==> src/rtl/lsu_pkg.sv <==
// lsu_pkg: shared types and constants for the load/store unit.
package lsu_pkg;
    localparam int OFF_W = 2;
    typedef enum logic [1:0] {BYTE = 2'b00, HALF = 2'b01, WORD = 2'b10, ILLEGAL = 2'b11} mem_size_e;
    typedef enum logic [1:0] {IDLE = 2'b00, BUS = 2'b01, RESP = 2'b10} lsu_state_e;
    typedef enum logic [1:0] {ERR_NONE = 2'b00, ERR_MISALIGN = 2'b01, ERR_ILLEGAL = 2'b10, ERR_TIMEOUT = 2'b11} err_code_e;
endpackage

==> src/rtl/load_store_unit_align.sv <==
// lsu_align: byte-lane steering for stores and lane extraction/extension for loads.
module lsu_align
    import lsu_pkg::*;
(
    input  logic [OFF_W-1:0] st_off,
    input  mem_size_e        st_size,
    input  logic [31:0]      st_wdata,
    output logic [3:0]       st_be,
    output logic [31:0]      st_lanes,
    output logic             st_misaligned,
    input  logic [OFF_W-1:0] ld_off,
    input  mem_size_e        ld_size,
    input  logic             ld_unsigned,
    input  logic [31:0]      ld_word,
    output logic [31:0]      ld_data
);
    logic [7:0]  ld_byte;
    logic [15:0] ld_half;
    always_comb begin
        st_be         = st_size == BYTE ? 4'b0001 << st_off :
                        st_size == HALF ? 4'b0011 << st_off :
                        st_size == WORD ? 4'b1111 : 4'b0000;
        st_lanes      = st_size == BYTE ? {4{st_wdata[7:0]}} :
                        st_size == HALF ? {2{st_wdata[15:0]}} : st_wdata;
        st_misaligned = (st_size == HALF && st_off[0]) || (st_size == WORD && st_off != 2'b00);
        ld_byte       = ld_word[{ld_off, 3'b000} +: 8];
        ld_half       = ld_word[{ld_off[1], 4'b0000} +: 16];
        ld_data       = ld_size == BYTE ? {{24{~ld_unsigned & ld_byte[7]}}, ld_byte} :
                        ld_size == HALF ? {{16{~ld_unsigned & ld_half[15]}}, ld_half} : ld_word;
    end
endmodule

==> src/rtl/load_store_unit.sv <==
// load_store_unit: one-at-a-time data-memory access stage with req/ack bus and timeout.
module load_store_unit
    import lsu_pkg::*;
#(
    parameter int TIMEOUT_CYCLES = 16,
    parameter int ADDR_W         = 32
) (
    input  logic              clk,
    input  logic              rst_n,
    input  logic              req_valid,
    output logic              req_ready,
    input  logic              mem_read,
    input  logic              mem_write,
    input  logic [1:0]        mem_size,
    input  logic              mem_unsigned,
    input  logic [ADDR_W-1:0] addr,
    input  logic [31:0]       wdata,
    output logic              resp_valid,
    output logic [31:0]       resp_rdata,
    output logic              resp_err,
    output logic [1:0]        resp_err_code,
    output logic              bus_req,
    output logic              bus_we,
    output logic [ADDR_W-1:0] bus_addr,
    output logic [3:0]        bus_be,
    output logic [31:0]       bus_wdata,
    input  logic              bus_ack,
    input  logic [31:0]       bus_rdata
);
    localparam int CW = TIMEOUT_CYCLES > 1 ? $clog2(TIMEOUT_CYCLES) : 1;
    lsu_state_e        state, state_n;
    logic [CW-1:0]     cnt;
    logic [ADDR_W-3:0] waddr_q;
    logic [OFF_W-1:0]  off_q;
    mem_size_e         size_q;
    logic              uns_q, we_q;
    logic [3:0]        be_q, st_be;
    logic [31:0]       wdata_q, rdata_q, st_lanes, ld_data;
    err_code_e         err_q, err_in;
    logic              st_mis, illegal, direct, accept, expire;

    lsu_align u_align (
        .st_off       (addr[1:0]),
        .st_size      (mem_size_e'(mem_size)),
        .st_wdata     (wdata),
        .st_be        (st_be),
        .st_lanes     (st_lanes),
        .st_misaligned(st_mis),
        .ld_off       (off_q),
        .ld_size      (size_q),
        .ld_unsigned  (uns_q),
        .ld_word      (bus_rdata),
        .ld_data      (ld_data)
    );

    // Illegal takes priority over misaligned; no-ops also skip the bus.
    always_comb begin
        illegal = mem_size == ILLEGAL || (mem_read && mem_write);
        err_in  = illegal ? ERR_ILLEGAL : st_mis ? ERR_MISALIGN : ERR_NONE;
        direct  = err_in != ERR_NONE || (!mem_read && !mem_write);
        accept  = req_valid && state == IDLE;
        expire  = state == BUS && !bus_ack && cnt == CW'(TIMEOUT_CYCLES - 1);
        state_n = state == IDLE ? (req_valid ? (direct ? RESP : BUS) : IDLE) :
                  state == BUS  ? ((bus_ack || expire) ? RESP : BUS) : IDLE;
    end

    always_ff @(posedge clk or negedge rst_n)
        if (!rst_n) state <= IDLE;
        else        state <= state_n;

    always_ff @(posedge clk or negedge rst_n) begin
        if (!rst_n) begin
            cnt     <= '0;
            waddr_q <= '0;
            off_q   <= '0;
            size_q  <= BYTE;
            uns_q   <= 1'b0;
            we_q    <= 1'b0;
            be_q    <= '0;
            wdata_q <= '0;
            rdata_q <= '0;
            err_q   <= ERR_NONE;
        end else if (accept) begin
            cnt     <= '0;
            waddr_q <= addr[ADDR_W-1:2];
            off_q   <= addr[1:0];
            size_q  <= mem_size_e'(mem_size);
            uns_q   <= mem_unsigned;
            we_q    <= mem_write;
            be_q    <= st_be;
            wdata_q <= st_lanes;
            rdata_q <= '0;
            err_q   <= err_in;
        end else if (state == BUS) begin
            if (bus_ack)     rdata_q <= we_q ? '0 : ld_data;
            else if (expire) err_q   <= ERR_TIMEOUT;
            else             cnt     <= cnt + 1'b1;
        end
    end

    always_comb begin
        req_ready     = state == IDLE;
        resp_valid    = state == RESP;
        resp_rdata    = resp_valid ? rdata_q : '0;
        resp_err_code = resp_valid ? err_q : ERR_NONE;
        resp_err      = resp_valid && err_q != ERR_NONE;
        bus_req       = state == BUS;
        bus_we        = bus_req && we_q;
        bus_addr      = bus_req ? {waddr_q, 2'b00} : '0;
        bus_be        = bus_req ? be_q : '0;
        bus_wdata     = bus_req ? wdata_q : '0;
    end
endmodule

==> config.mk <==
export PLATFORM = ihp-sg13g2
export DESIGN_NAME = load_store_unit
export DESIGN_NICKNAME = d
export VERILOG_FILES = /design/src/rtl/lsu_pkg.sv /design/src/rtl/load_store_unit_align.sv /design/src/rtl/load_store_unit.sv
export SDC_FILE = /design/constraint.sdc
export NUM_CORES = 1
export LEC_CHECK = 0
export ABC_AREA = 1
export ABC_CLOCK_PERIOD_IN_PS = 1000
export BUFFER_PORTS_ARGS = -buffer_cell sg13g2_buf_2
export CORE_MARGIN = 20
export CORE_UTILIZATION = 48
export CTS_BUF_LIST = sg13g2_buf_16
export DETAILED_ROUTE_END_ITERATION = 10
export GPL_ROUTABILITY_DRIVEN = 0
export HOLD_SLACK_MARGIN = 0.06
export PLACE_DENSITY = 0.82
export SYNTH_ARGS = -nofsm -noshare
export SYNTH_HDL_FRONTEND = slang
export SYNTH_SLANG_ARGS = --single-unit
export TNS_END_PERCENT = 50
==> constraint.sdc <==
create_clock -name clk -period 1 [get_ports clk]
set_input_delay 0.15 -clock clk [delete_from_list [all_inputs] [get_ports clk]]
set_output_delay 0.15 -clock clk [all_outputs]
set_load 0.03 [all_outputs]
# Yosys cells after proc, flatten, opt, wreduce, memory -nomap -nowiden
# Index checks and enable logic that the tools add are counted.
[totals]
elab_cells = 87
out_inout_bits = 107
in_bits = 105
register_bits = 112
[op_classes]
muxes = 31
n_bitwise = 3
eq_ne = 9
addsub = 1
shifts = 4
reduce_logical = 28
[op_table]
columns = ["cell", "n"]
rows = [
  ["two-way mux 32 bit", 11],
  ["two-way mux 4 bit", 8],
  ["variable part select 32 x 6 -> 16 bit", 1],
  ["variable part select 32 x 6 -> 8 bit", 1],
  ["two-way mux 2 bit", 11],
  ["nonzero test 2 bit", 6],
  ["logical AND 1 bit", 9],
  ["== test 2 x 1 -> 1 bit, second input constant", 3],
  ["== test 2 bit, second input constant", 3],
  ["logical NOT 2 bit", 3],
  ["AND reduction 3 bit", 2],
  ["adder 4 x 1 -> 4 bit, second input constant", 1],
  ["== test 4 bit, second input constant", 1],
  ["logical OR 1 bit", 4],
  ["left shift 1 x 2 -> 4 bit, first input constant", 1],
  ["left shift 2 x 2 -> 4 bit, first input constant", 1],
  ["logical NOT 1 bit", 3],
  ["AND 1 bit", 2],
  ["inequality test 2 x 1 -> 1 bit, second input constant", 1],
  ["inequality test 2 bit, second input constant", 1],
  ["AND reduction 2 bit", 1],
  ["two-way mux 1 bit", 1],
  ["NOT 1 bit", 1],
]

# Logic depth before layout (Yosys ltp)
# Gate-level depths: netlist (run 1).
[logic_depth]
ltp_word = 10
depth_mapped = 10
depth_no_buf = 9

# Cells and area by module
# A second synthesis (run 1) with hierarchy kept.
[hier_totals]
hier_cells = 726
hier_area_um2 = 11490.6
[modules_own_cells]
columns = ["module", "instances", "cells_each", "area_per_inst_um2", "seq_area_each_um2"]
rows = [
  ["load_store_unit", 1, 471, 9275.2, 5486.7],
  ["lsu_align", 1, 255, 2215.3, 0.0],
]

# Worst setup path after synthesis (run 1)
# OpenSTA, ideal clock, no wires.
[synth_path]
path_type = "flip-flop to output port"
start = "register state[1]"
end = "output resp_rdata[10]"
required_time_ps = 850
slack_ps = -167
n_path_buf = 1
stages_incl_launch_ff = 6
arrival_ps = 1017
cell_sequence = "dfrbpq_1 > inv_2 > nor2_1 > inv_1 > buf_1 > nor2b_1"
[synth_between]
elab_chain_len = 2
[synth_lines]
columns = ["item", "line", "text"]
rows = [
  ["start, declared", "load_store_unit.sv:31", "lsu_state_e state, state_n;"],
  ["start signal, assigned", "load_store_unit.sv:69", "else state <= state_n;"],
  ["== test 2 bit", "load_store_unit.sv:103", "resp_valid = state == RESP;"],
  ["net resp_valid", "load_store_unit.sv:18", "output logic resp_valid,"],
  ["two-way mux 32 bit", "load_store_unit.sv:104", "resp_rdata = resp_valid ? rdata_q : '0;"],
  ["end, declared", "load_store_unit.sv:19", "output logic [31:0] resp_rdata,"],
]
# The timed path passes the listed nets, and every way through them passes these cells.

# Worst setup path in the final report (run 1)
[layout_path]
start = "register state[1]"
end = "register wdata_q[18]"
[layout_between]
elab_chain_len = 2
[layout_lines]
columns = ["item", "line", "text"]
rows = [
  ["logical NOT 2 bit", "load_store_unit.sv:61", "accept = req_valid && state == IDLE;"],
  ["logical AND 1 bit", "load_store_unit.sv:61", ""],
  ["end signal, assigned", "load_store_unit.sv:91", "wdata_q <= st_lanes;"],
  ["end, declared", "load_store_unit.sv:38", "logic [31:0] wdata_q, rdata_q, st_lanes, ld_data;"],
]
# No other way between the ends.
# A chain may end at the register's enable or synchronous reset.

==> results of run 1 <==
==> metal layers <==
metal,vias to the layer above,GRT usage [%]
Metal5,-,0
Metal4,4,0.181
Metal3,287,16.1
Metal2,2843,25.5
Metal1,3058,-
==> state kept, by name (all words and copies together), names as in the netlist <==
name	count
size_q	2
uns_q	1
state	2
cnt	4
off_q	2
rdata_q	32
we_q	1
be_q	4
wdata_q	32
err_q	2
waddr_q	30
==> power groups by stage <==
stage	registers, mW	logic, mW	clock network [mW]
CTS	7.37	3.27	3.73
finish	7.41	3.72	3.77
global placement	7.39	2.87	0
detailed placement	7.41	2.93	0
floorplan	7.32	2.03	0
global route	7.47	3.93	3.93
==> cells in the mapped netlist <==
| cell | count |
|---|---|
| nand3_1 | 24 |
| inv_4 | 3 |
| nor3_1 | 4 |
| buf_1 | 18 |
| nand4_1 | 1 |
| nor2b_2 | 1 |
| nor2_1 | 42 |
| mux2_1 | 37 |
| o21ai_1 | 41 |
| a22oi_1 | 29 |
| and2_1 | 2 |
| buf_8 | 7 |
| a21oi_1 | 42 |
| nand2b_1 | 15 |
| nand3b_1 | 2 |
| nand2_2 | 12 |
| nor2b_1 | 86 |
| inv_1 | 60 |
| dfrbpq_1 | 112 |
| a21o_1 | 9 |
| buf_4 | 8 |
| buf_2 | 15 |
| inv_2 | 4 |
| nor2_2 | 7 |
| tielo | 1 |
| nand2_1 | 162 |
==> cell families after synthesis <==
logic type,count (synthesis),share of synthesized area [%]
and+or+nand+nor,358,26.1
AOI/OAI and AO/OA,121,10.5
buffers and inverters,115,8.35
DFF,112,49.0
muxes,37,5.99
other,1,0.0648
==> placed cells by master, fill, tap and decap left out, drive strengths merged <==
cell / n
nand3: 24
nor2: 49
dfrbpq: 112
o21ai: 41
nor2b: 87
inv: 67
nand2: 174
tielo: 2
a21o: 9
nand4: 1
a21oi: 42
and2: 2
nor3: 4
a22oi: 29
nand2b: 15
nand3b: 2
mux2: 37
buf: 341
==> layout make-up <==
type,count,area [µm²]
Fill cell,939,6190
Multi-Input combinational cell,516,5060
Clock buffer,17,771
Inverter,67,405
Sequential cell,112,5490
Tie cell,2,14.5
Timing Repair Buffer,324,4570
==> path summary, 6_finish.rpt <==
kind                       startpoint     endpoint  slack, ns
max                          state[1]  wdata_q[18]      -0.19
min                         wdata[20]  wdata_q[20]       0.12
max reg2reg                  state[1]  wdata_q[18]      -0.19
min reg2reg                rdata_q[3]   rdata_q[3]       0.29
max in group asynchronous       rst_n  wdata_q[23]       0.43
min in group asynchronous       rst_n   wdata_q[8]       0.27
==> what timing repair did <==
action / in CTS / in global routing
gates resized for setup: 151 / 103
pin swaps: 3 / 9
setup endpoints to repair: 145 / 186
hold buffers: 0 / 0
endpoints found under the hold margin: 0 / 0
setup buffers: 7 / 7
==> stage by stage <==
step                      worst slack, ns  instances  utilization [%]  power (mW)  cell area [µm²]
after detailed placement          -0.0382       1011             61.3        10.3            13800
after global routing               -0.231       1038             72.5        15.3            16300
after global placement           -0.00545       1011             61.3        10.3            13800
after floorplan                   -0.0192        745                -        9.35            11300
final                              -0.188       1038             72.5        14.9            16300
after CTS                          -0.150       1035             69.3        14.4            15600
==> impl_metrics.csv, run 1 <==
group,metric,value,unit
critical_path,worstPathRequired,1.10,ns
synthesis,yosysSeqAreaShare,49.0,%
clock_network,ctsLongestPathBuffers,2,
power,intPower,11.4,mW
global_route,groute.usage.overall,10.2,%
critical_path,end_kind,"flop",
drt,wl_metal3,13400,µm
timing,worst_pin_slew,0.269,ns
power,p_sw,3.48,mW
clock_network,clk_pin_slew,0.03,ns
drt,firstDrtPassIters,5,
layout,num_antenna_cells,0,
drt,wirelength_metal2,17300,µm
global_route,grt_overflow_total,0,
timing,rsz0062_at_grt,"yes",
floorplan,core-area,22500,µm²
timing,relSlewSlack,89.3,%
critical_path,critical_path_depth,10,
global_route,grt_max_degree,17,
layout,areaGrowthSynthToFinish,45.5,%
worst_hold_path,min_path_cells,2,
timing,slew_viol_final,0,
critical_path,cp_slowest_cell,"dfrbpq_2",
critical_path,crit_type,"flop to flop",
drt,wl_per_cell,31.5,µm
drt,ant_nets,0,
timing,finalHoldViolCount,0,
synthesis,synth.cell_area,11200,µm²
clock_network,clkSinkCount,112,
timing,fin_crit,1.19,ns
layout,drive_above_1_share,39.6,%
clock_network,htree_levels,4,
timing,setup_viol,170,
floorplan,io_pins,212,
run,max_cap_violations,0,
floorplan,die_x,193,µm
critical_path,cpMostUsedCell,"buf_1",
drt,num_vias,6192,
global_route,grt_pass1_wl,42400,µm
synthesis,yosysWarnings,1,
power,seq_power_share,49.7,%
timing,timing.setup.tns,-10.99,ns
timing,drv_fanout,1,
synthesis,yosysTopAreaCell,"dfrbpq_1",
drt,vias_per_cell,5.97,
synthesis,postSynthCellCount,744,
synthesis,ys_ff_latch,112,
outcome,violations,"fanout limit, setup timing",
floorplan,nWellTaps,0,
synthesis,syn_avg_cell_area,15.1,µm²
critical_path,start_kind,"flop",
power,peakVddDrop,30.3,mV
power,swShare,23.3,%
timing,fin_crit_sh,119,%
critical_path,rr_worst_depth,10,
clock_network,clock_latency,0.22,ns
global_route,antenna_found_initial,0,
drt,drt-total-wl,32700,µm
worst_hold_path,hold_class,"input port to flop",
power,combPwrFrac,25.0,%
critical_path,crit_buf_inv,5,
floorplan,placement_rows,39,
synthesis,synth.top_cell.area_share,49.0,%
critical_path,crit_family,"buffers and inverters",
drt,drc,0,
floorplan,die_y,193,µm
outcome,outcome,"finished, violations left",
clock_network,cts_buffers,17,
drt,wl_metal4,1980,µm
timing,fin_ws,-0.188,ns
clock_network,cts-root-buf,"buf_16",
synthesis,yosys-top-cells-area,"dfrbpq_1 (49%), nand2_1 (10%), nor2b_1 (7.0%), mux2_1 (6.0%), a21oi_1 (3.4%)",
floorplan,initial_core_util,49.8,%
power,powerDensity,914,nW/µm²
synthesis,yosysUniqueCellTypes,26,
global_route,grt_pass1_vias,5927,
critical_path,path_cells,"buf_1 -> buf_2 -> nor2_2 -> nand2_2 -> buf_8 -> inv_4 -> buf_1 -> nand3_1 -> o21ai_1 -> a21o_1",
critical_path,crit_arrival,1.29,ns
power,p_leak,567,nW
layout,fin_nets,1145,
drt,first_iter_violations,545,
placement,dpl.hpwl,22200,µm
critical_path,worstPathMaxFanout,8,
critical_path,max_stage_delay,0.19,ns
timing,max_freq,0.841,GHz
drt,highest_layer,"Metal5",
placement,port_buffers,209,
clock_network,cts_tree,"built",
floorplan,die_area,37200,µm²
power,pwr-share-clk,25.3,%
timing,fin_worst_skew,0.0114,ns
timing,hold_ws,0.116,ns
No activity file was read; power rests on OpenSTA's default activity.
==> run 2: changes to the inputs <==
--- a/config.mk
+++ b/config.mk
@@ -6,15 +6,15 @@
 export NUM_CORES = 1
 export LEC_CHECK = 0
 export ABC_AREA = 1
-export ABC_CLOCK_PERIOD_IN_PS = 1000
+export ABC_CLOCK_PERIOD_IN_PS = 1300
 export BUFFER_PORTS_ARGS = -buffer_cell sg13g2_buf_2
 export CORE_MARGIN = 20
-export CORE_UTILIZATION = 48
-export CTS_BUF_LIST = sg13g2_buf_16
+export CORE_UTILIZATION = 53
 export DETAILED_ROUTE_END_ITERATION = 10
 export GPL_ROUTABILITY_DRIVEN = 0
 export HOLD_SLACK_MARGIN = 0.06
-export PLACE_DENSITY = 0.82
+export PLACE_DENSITY = 0.86
+export RECOVER_POWER = 100
 export SYNTH_ARGS = -nofsm -noshare
 export SYNTH_HDL_FRONTEND = slang
 export SYNTH_SLANG_ARGS = --single-unit
==> constraint.sdc (replaced) <==
create_clock -name clk -period 1.3 [get_ports clk]
set_input_delay 0.195 -clock clk [delete_from_list [all_inputs] [get_ports clk]]
set_output_delay 0.195 -clock clk [all_outputs]
set_load 0.03 [all_outputs]
==> run 2 against run 1 <==
The flow finishes with violations (fanout limit). Combinational power decreased by 42%. First-iteration DRC count decreased by 30%. Sequential power decreased by 23%. Die area decreased by 7.5%. Critical path depth decreased by 5. Flip-flop and latch count unchanged. Non-clock buffer count decreased by 12. Routed wire length decreased by 19%. Via count decreased by 6.5%. Critical endpoint is now bus_wdata[23]. Largest cell class unchanged. Highest routed layer unchanged.
==> impl_metrics.csv, run 2 (synthesis gave the netlist of run 1 again) <==
group,metric,value,unit
outcome,outcome,"finished, violations left",
outcome,violations,"fanout limit",
power,power,10.6,mW
timing,worst_pin_slew,0.332,ns
power,peakVddDrop,27.0,mV
timing,hold_ws,0.0919,ns
layout,fin_util,69.9,%
global_route,grt_pass1_vias,5954,
drt,first_iter_violations,382,
critical_path,crit_path_start,"state[0]",
clock_network,htree_levels,4,
drt,vias_per_cell,5.64,
critical_path,r2r-start,"state[0]",
floorplan,placement_rows,37,
layout,final_cell_mix,"buf_2 (215), nand2_1 (161), dfrbpq_1 (111)",
layout,num_antenna_cells,0,
drt,drc,0,
timing,max_freq,0.809,GHz
global_route,grt_max_degree,17,
clock_network,cts_buffers,17,
floorplan,die_y,185,µm
critical_path,ff2ff_setup_slack,0.10,ns
power,p_leak,487,nW
critical_path,crit_arrival,1.04,ns
drt,wl_metal4,836,µm
clock_network,clkSinkCount,112,
critical_path,end_kind,"output pin",
clock_network,clk_pin_slew,0.03,ns
global_route,grt_pass1_wl,39700,µm
timing,fin_crit,1.24,ns
drt,firstDrtPassIters,5,
timing,slew_viol_final,0,
timing,timing.setup.tns,0,ns
placement,place_ws,0.0758,ns
global_route,antenna_found_initial,0,
drt,highest_layer,"Metal5",
timing,drv_fanout,1,
drt,wl_metal3,11900,µm
run,max_cap_violations,0,
critical_path,crit_family,"buffers and inverters",
layout,fin_cells,1026,
power,powerDensity,749,nW/µm²
worst_hold_path,min_to,"wdata_q[9]",
drt,num_vias,5790,
critical_path,path_cells,"nand2_2 -> buf_4 -> buf_1 -> nor2b_1 -> buf_2",
floorplan,initial_core_util,55.3,%
worst_hold_path,hold_path.startpoint,"wdata[9]",
layout,nFillCells,960,
floorplan,core-area,20300,µm²
floorplan,nWellTaps,0,
drt,ant_nets,0,
global_route,grt_overflow_total,0,
placement,dpl.hpwl,21500,µm
timing,finalHoldViolCount,0,
critical_path,reg2reg_to,"wdata_q[19]",
critical_path,worstPathMaxFanout,8,
clock_network,cts_tree,"built",
critical_path,max_stage_delay,0.21,ns
layout,top_regs,"rdata_q x32, wdata_q x32, waddr_q x30",
clock_network,clock_latency,0.29,ns
critical_path,start_kind,"flop",
critical_path,cp_slowest_cell,"dfrbpq_1",
worst_hold_path,min_path_cells,3,
critical_path,crit_buf_inv,3,
drt,wirelength_metal2,13800,µm
placement,dp.cells,1007,
worst_hold_path,hold_class,"input port to flop",
global_route,groute.usage.overall,10.2,%
placement,port_buffers,209,
layout,layout_commonest_cell,"buf_2",
layout,areaGrowthSynthToFinish,26.5,%
placement,dpl_cell_area,13400,µm²
drt,wl_per_cell,25.8,µm
critical_path,crit_type,"flop to output pin",
layout,fin_nets,1133,
timing,fin_worst_skew,0.00406,ns
critical_path,worstPathRequired,1.11,ns
layout,design_area,14200,µm²
timing,setup_viol,0,
critical_path,rr_worst_depth,9,
floorplan,die_x,185,µm
floorplan,die_area,34400,µm²
floorplan,io_pins,212,
timing,fin_crit_sh,95.1,%
drt,drt-total-wl,26500,µm
timing,fin_ws,0.0642,ns
clock_network,cts-root-buf,"buf_8",
layout,drive_above_1_share,26.2,%
clock_network,ctsLongestPathBuffers,2,
timing,relSlewSlack,86.8,%
## run 2: cell count changes in the layout (fill, tap and decap cells not counted), sizes merged
cell         change
dlygate4sd3      +1
buf             -13
## run 2: how the worst max path moves through the flow
stage | cells past startpoint | endpoint | slack [ns]
after floorplan | 5 | resp_rdata[10] | 0.09
after global placement | 7 | wdata_q[31] | 0.21
after detailed placement | 9 | wdata_q[19] | 0.08
after CTS | 5 | bus_wdata[15] | 0.0003
after global routing | 6 | bus_be[0] | -0.001
final | 5 | bus_wdata[23] | 0.06
## run 2: layer usage
| layer | track usage (%) | up-vias |
|---|---|---|
| Metal1 | - | 3041 |
| Metal2 | 25.2 | 2593 |
| Metal5 | 0 | - |
| Metal4 | 0.0790 | 2 |
| Metal3 | 16.5 | 154 |
## run 2: power breakdown
group,internal (mW),total [mW],switching (mW)
clock,1.84,2.78,0.940
sequential,5.47,5.67,0.200
combinational,0.957,2.17,1.21
total,8.27,10.6,2.35
## run 2: worst reg2reg max path, stage by stage (launching register included)
cell and delay, ns:
dfrbpq_1 0.20, nor2_2 0.07, nand2_2 0.11, buf_2 0.13, inv_2 0.09, buf_8 0.10
buf_2 0.11, nand3_1 0.09, o21ai_1 0.06, a21o_1 0.11
## run 2: layout make-up
| class | instances | area (µm²) | share of cell area [%] |
|---|---|---|---|
| timing repair buffer | 312 | 2760 | 19.5 |
| tie | 2 | 14.5 | 0.102 |
| clock buffer | 17 | 749 | 5.28 |
| multi-input combinational | 516 | 4780 | 33.7 |
| inverter | 67 | 386 | 2.73 |
| sequential | 112 | 5490 | 38.7 |
## run 2: timing repair
action / CTS / global route
setup endpoints to repair: 95 / 78
hold endpoints to repair: 0 / 1
hold buffers: 0 / 1
gates resized for setup: 15 / 10
setup buffers: 0 / 1
==> run 3: changes to the inputs <==
--- a/config.mk
+++ b/config.mk
@@ -12,9 +12,11 @@
 export CORE_UTILIZATION = 53
 export DETAILED_ROUTE_END_ITERATION = 10
 export GPL_ROUTABILITY_DRIVEN = 0
+export GPL_TIMING_DRIVEN = 0
 export HOLD_SLACK_MARGIN = 0.06
-export PLACE_DENSITY = 0.86
+export PLACE_DENSITY = 0.84
 export RECOVER_POWER = 100
+export SLEW_MARGIN = 20
 export SYNTH_ARGS = -nofsm -noshare
 export SYNTH_HDL_FRONTEND = slang
 export SYNTH_SLANG_ARGS = --single-unit
==> run 3 against run 2 <==
The flow finishes with violations (fanout limit, setup timing). Total power grew 6.9%. Routed wire length grew 29%. Clock skew about the same. Combinational power rose by 31%. Largest cell class unchanged. Highest routed layer unchanged. Critical path type unchanged. Fmax shrank 10%. First-iteration DRC count increased by 53%. Critical path depth is 4 higher.
==> impl_metrics.csv, run 3 (synthesis gave the netlist of run 1 again) <==
group,metric,value,unit
outcome,outcome,"finished, violations left",
outcome,violations,"fanout limit, setup timing",
critical_path,worstPathRequired,1.11,ns
floorplan,die_x,185,µm
drt,ant_nets,0,
layout,top_regs,"rdata_q x32, wdata_q x32, waddr_q x30",
layout,areaGrowthSynthToFinish,41.2,%
floorplan,die_y,185,µm
worst_hold_path,hold_class,"input port to flop",
clock_network,ctsLongestPathBuffers,2,
clock_network,clkSinkCount,112,
timing,fin_ws,-0.0784,ns
layout,layout_commonest_cell,"buf_2",
drt,drt-total-wl,34200,µm
run,max_cap_violations,0,
clock_network,htree_levels,4,
timing,fin_crit,1.38,ns
timing,relSlewSlack,84.2,%
power,powerDensity,717,nW/µm²
floorplan,io_pins,212,
global_route,grt_max_degree,17,
global_route,grt_pass1_wl,48000,µm
floorplan,placement_rows,37,
placement,dp.cells,1018,
drt,vias_per_cell,6.14,
clock_network,holdBufCountCts,0,
global_route,antenna_found_initial,0,
drt,wl_per_cell,32.2,µm
timing,finalHoldViolCount,0,
critical_path,start_kind,"flop",
timing,fin_crit_sh,106,%
critical_path,worstPathMaxFanout,8,
clock_network,cts-root-buf,"buf_8",
drt,drc,0,
layout,drive_above_1_share,33.5,%
timing,worst_pin_slew,0.396,ns
global_route,grt_pass1_vias,6412,
layout,fin_cells,1062,
timing,slew_viol_final,0,
timing,timing.setup.tns,-2.03,ns
timing,max_freq,0.725,GHz
critical_path,crit_arrival,1.18,ns
critical_path,crit_type,"flop to output pin",
layout,fin_nets,1169,
power,peakVddDrop,24.6,mV
floorplan,initial_core_util,55.3,%
clock_network,cts_buffers,17,
critical_path,end_kind,"output pin",
timing,rsz0062_at_grt,"yes",
floorplan,die_area,34400,µm²
timing,drv_fanout,1,
clock_network,clock_latency,0.29,ns
clock_network,cts_tree,"built",
global_route,grt_overflow_total,0,
drt,first_iter_violations,583,
layout,num_antenna_cells,0,
placement,port_buffers,208,
floorplan,nWellTaps,0,
drt,firstDrtPassIters,5,
layout,fin_util,78.1,%
timing,fin_worst_skew,0.00447,ns
global_route,groute.usage.overall,12.6,%
placement,dpl.hpwl,23500,µm
placement,place_ws,-0.221,ns
layout,final_cell_mix,"buf_2 (189), nand2_1 (162), dfrbpq_1 (109)",
timing,setup_viol,79,
clock_network,clk_pin_slew,0.03,ns
power,p_leak,446,nW
drt,num_vias,6516,
floorplan,core-area,20300,µm²
[run 3: changes by cell type in the layout (fill, tap and decap cells not counted), moves of 2 or more]
cell and delta:
buf_4 +11, inv_4 +2, nor2b_2 +16, nor2b_1 -16
dfrbpq_1 -2, dfrbpq_2 +2, nor2_2 +23, buf_8 +51
buf_2 -26, buf_1 -9, buf_16 +10, nor2_1 -23
[run 3: layout make-up]
cell class | instances | area (µm²)
buffer | 48 | 706
timing repair buffer | 300 | 3560
multi-input combinational | 516 | 4920
sequential | 112 | 5490
inverter | 67 | 396
clock buffer | 17 | 749
fill | 777 | 4440
tie | 2 | 14.5
[run 3: worst max-delay path: stages (launching register included)]
cell and delay (ns):
dfrbpq_2 0.19, inv_4 0.03, nand2_2 0.05, buf_8 0.09, buf_16 0.07, buf_16 0.08, buf_16 0.07, buf_16 0.07
nor2_2 0.11, buf_8 0.12
[run 3: timing repair]
action / 4_1_cts / 5_1_grt
endpoints found under the setup margin: 138 / 145
setup buffers: 5 / 22
gates resized for setup: 116 / 101
pin swaps: 4 / 7
[run 3: worst paths after layout]
| kind | from | end | slack, ns | cells past startpoint |
|---|---|---|---|---|
| setup / recovery | state[1] | bus_be[3] | -0.08 | 9 |
| hold / removal | mem_unsigned | uns_q | 0.09 | 3 |
| setup reg to reg | state[1] | wdata_q[21] | -0.05 | 9 |
| hold reg to reg | rdata_q[4] | rdata_q[4] | 0.29 | 2 |
| max in group asynchronous | rst_n | rdata_q[24] | 0.11 | 6 |
| min in group asynchronous | rst_n | waddr_q[6] | 0.42 | 3 |
[run 3: stage by stage]
| step | area (µm²) | hold slack, ns | total power, mW |
|---|---|---|---|
| final | 15800 | 0.0866 | 11.4 |
| after global routing | 15800 | 0.0664 | 11.7 |
| after CTS | 15100 | 0.0692 | 11.0 |
| after detailed placement | 13600 | 0.279 | 7.94 |
| after global placement | 13100 | 0.276 | 7.78 |
| after floorplan | 11200 | 0.265 | 7.16 |
[run 3: report_power, final]
group	switching (mW)	internal (mW)
Combinational	1.48	1.36
Sequential	0.206	5.47
Clock	0.992	1.84
[run 3: routing by layer]
layer | vias to the layer above | GRT usage [%] | routed length [µm]
Metal1 | 3115 | - | -
Metal2 | 2963 | 30.7 | 16500
Metal3 | 428 | 19.8 | 14500
Metal4 | 10 | 1.16 | 3100
Metal5 | - | 0 | 58
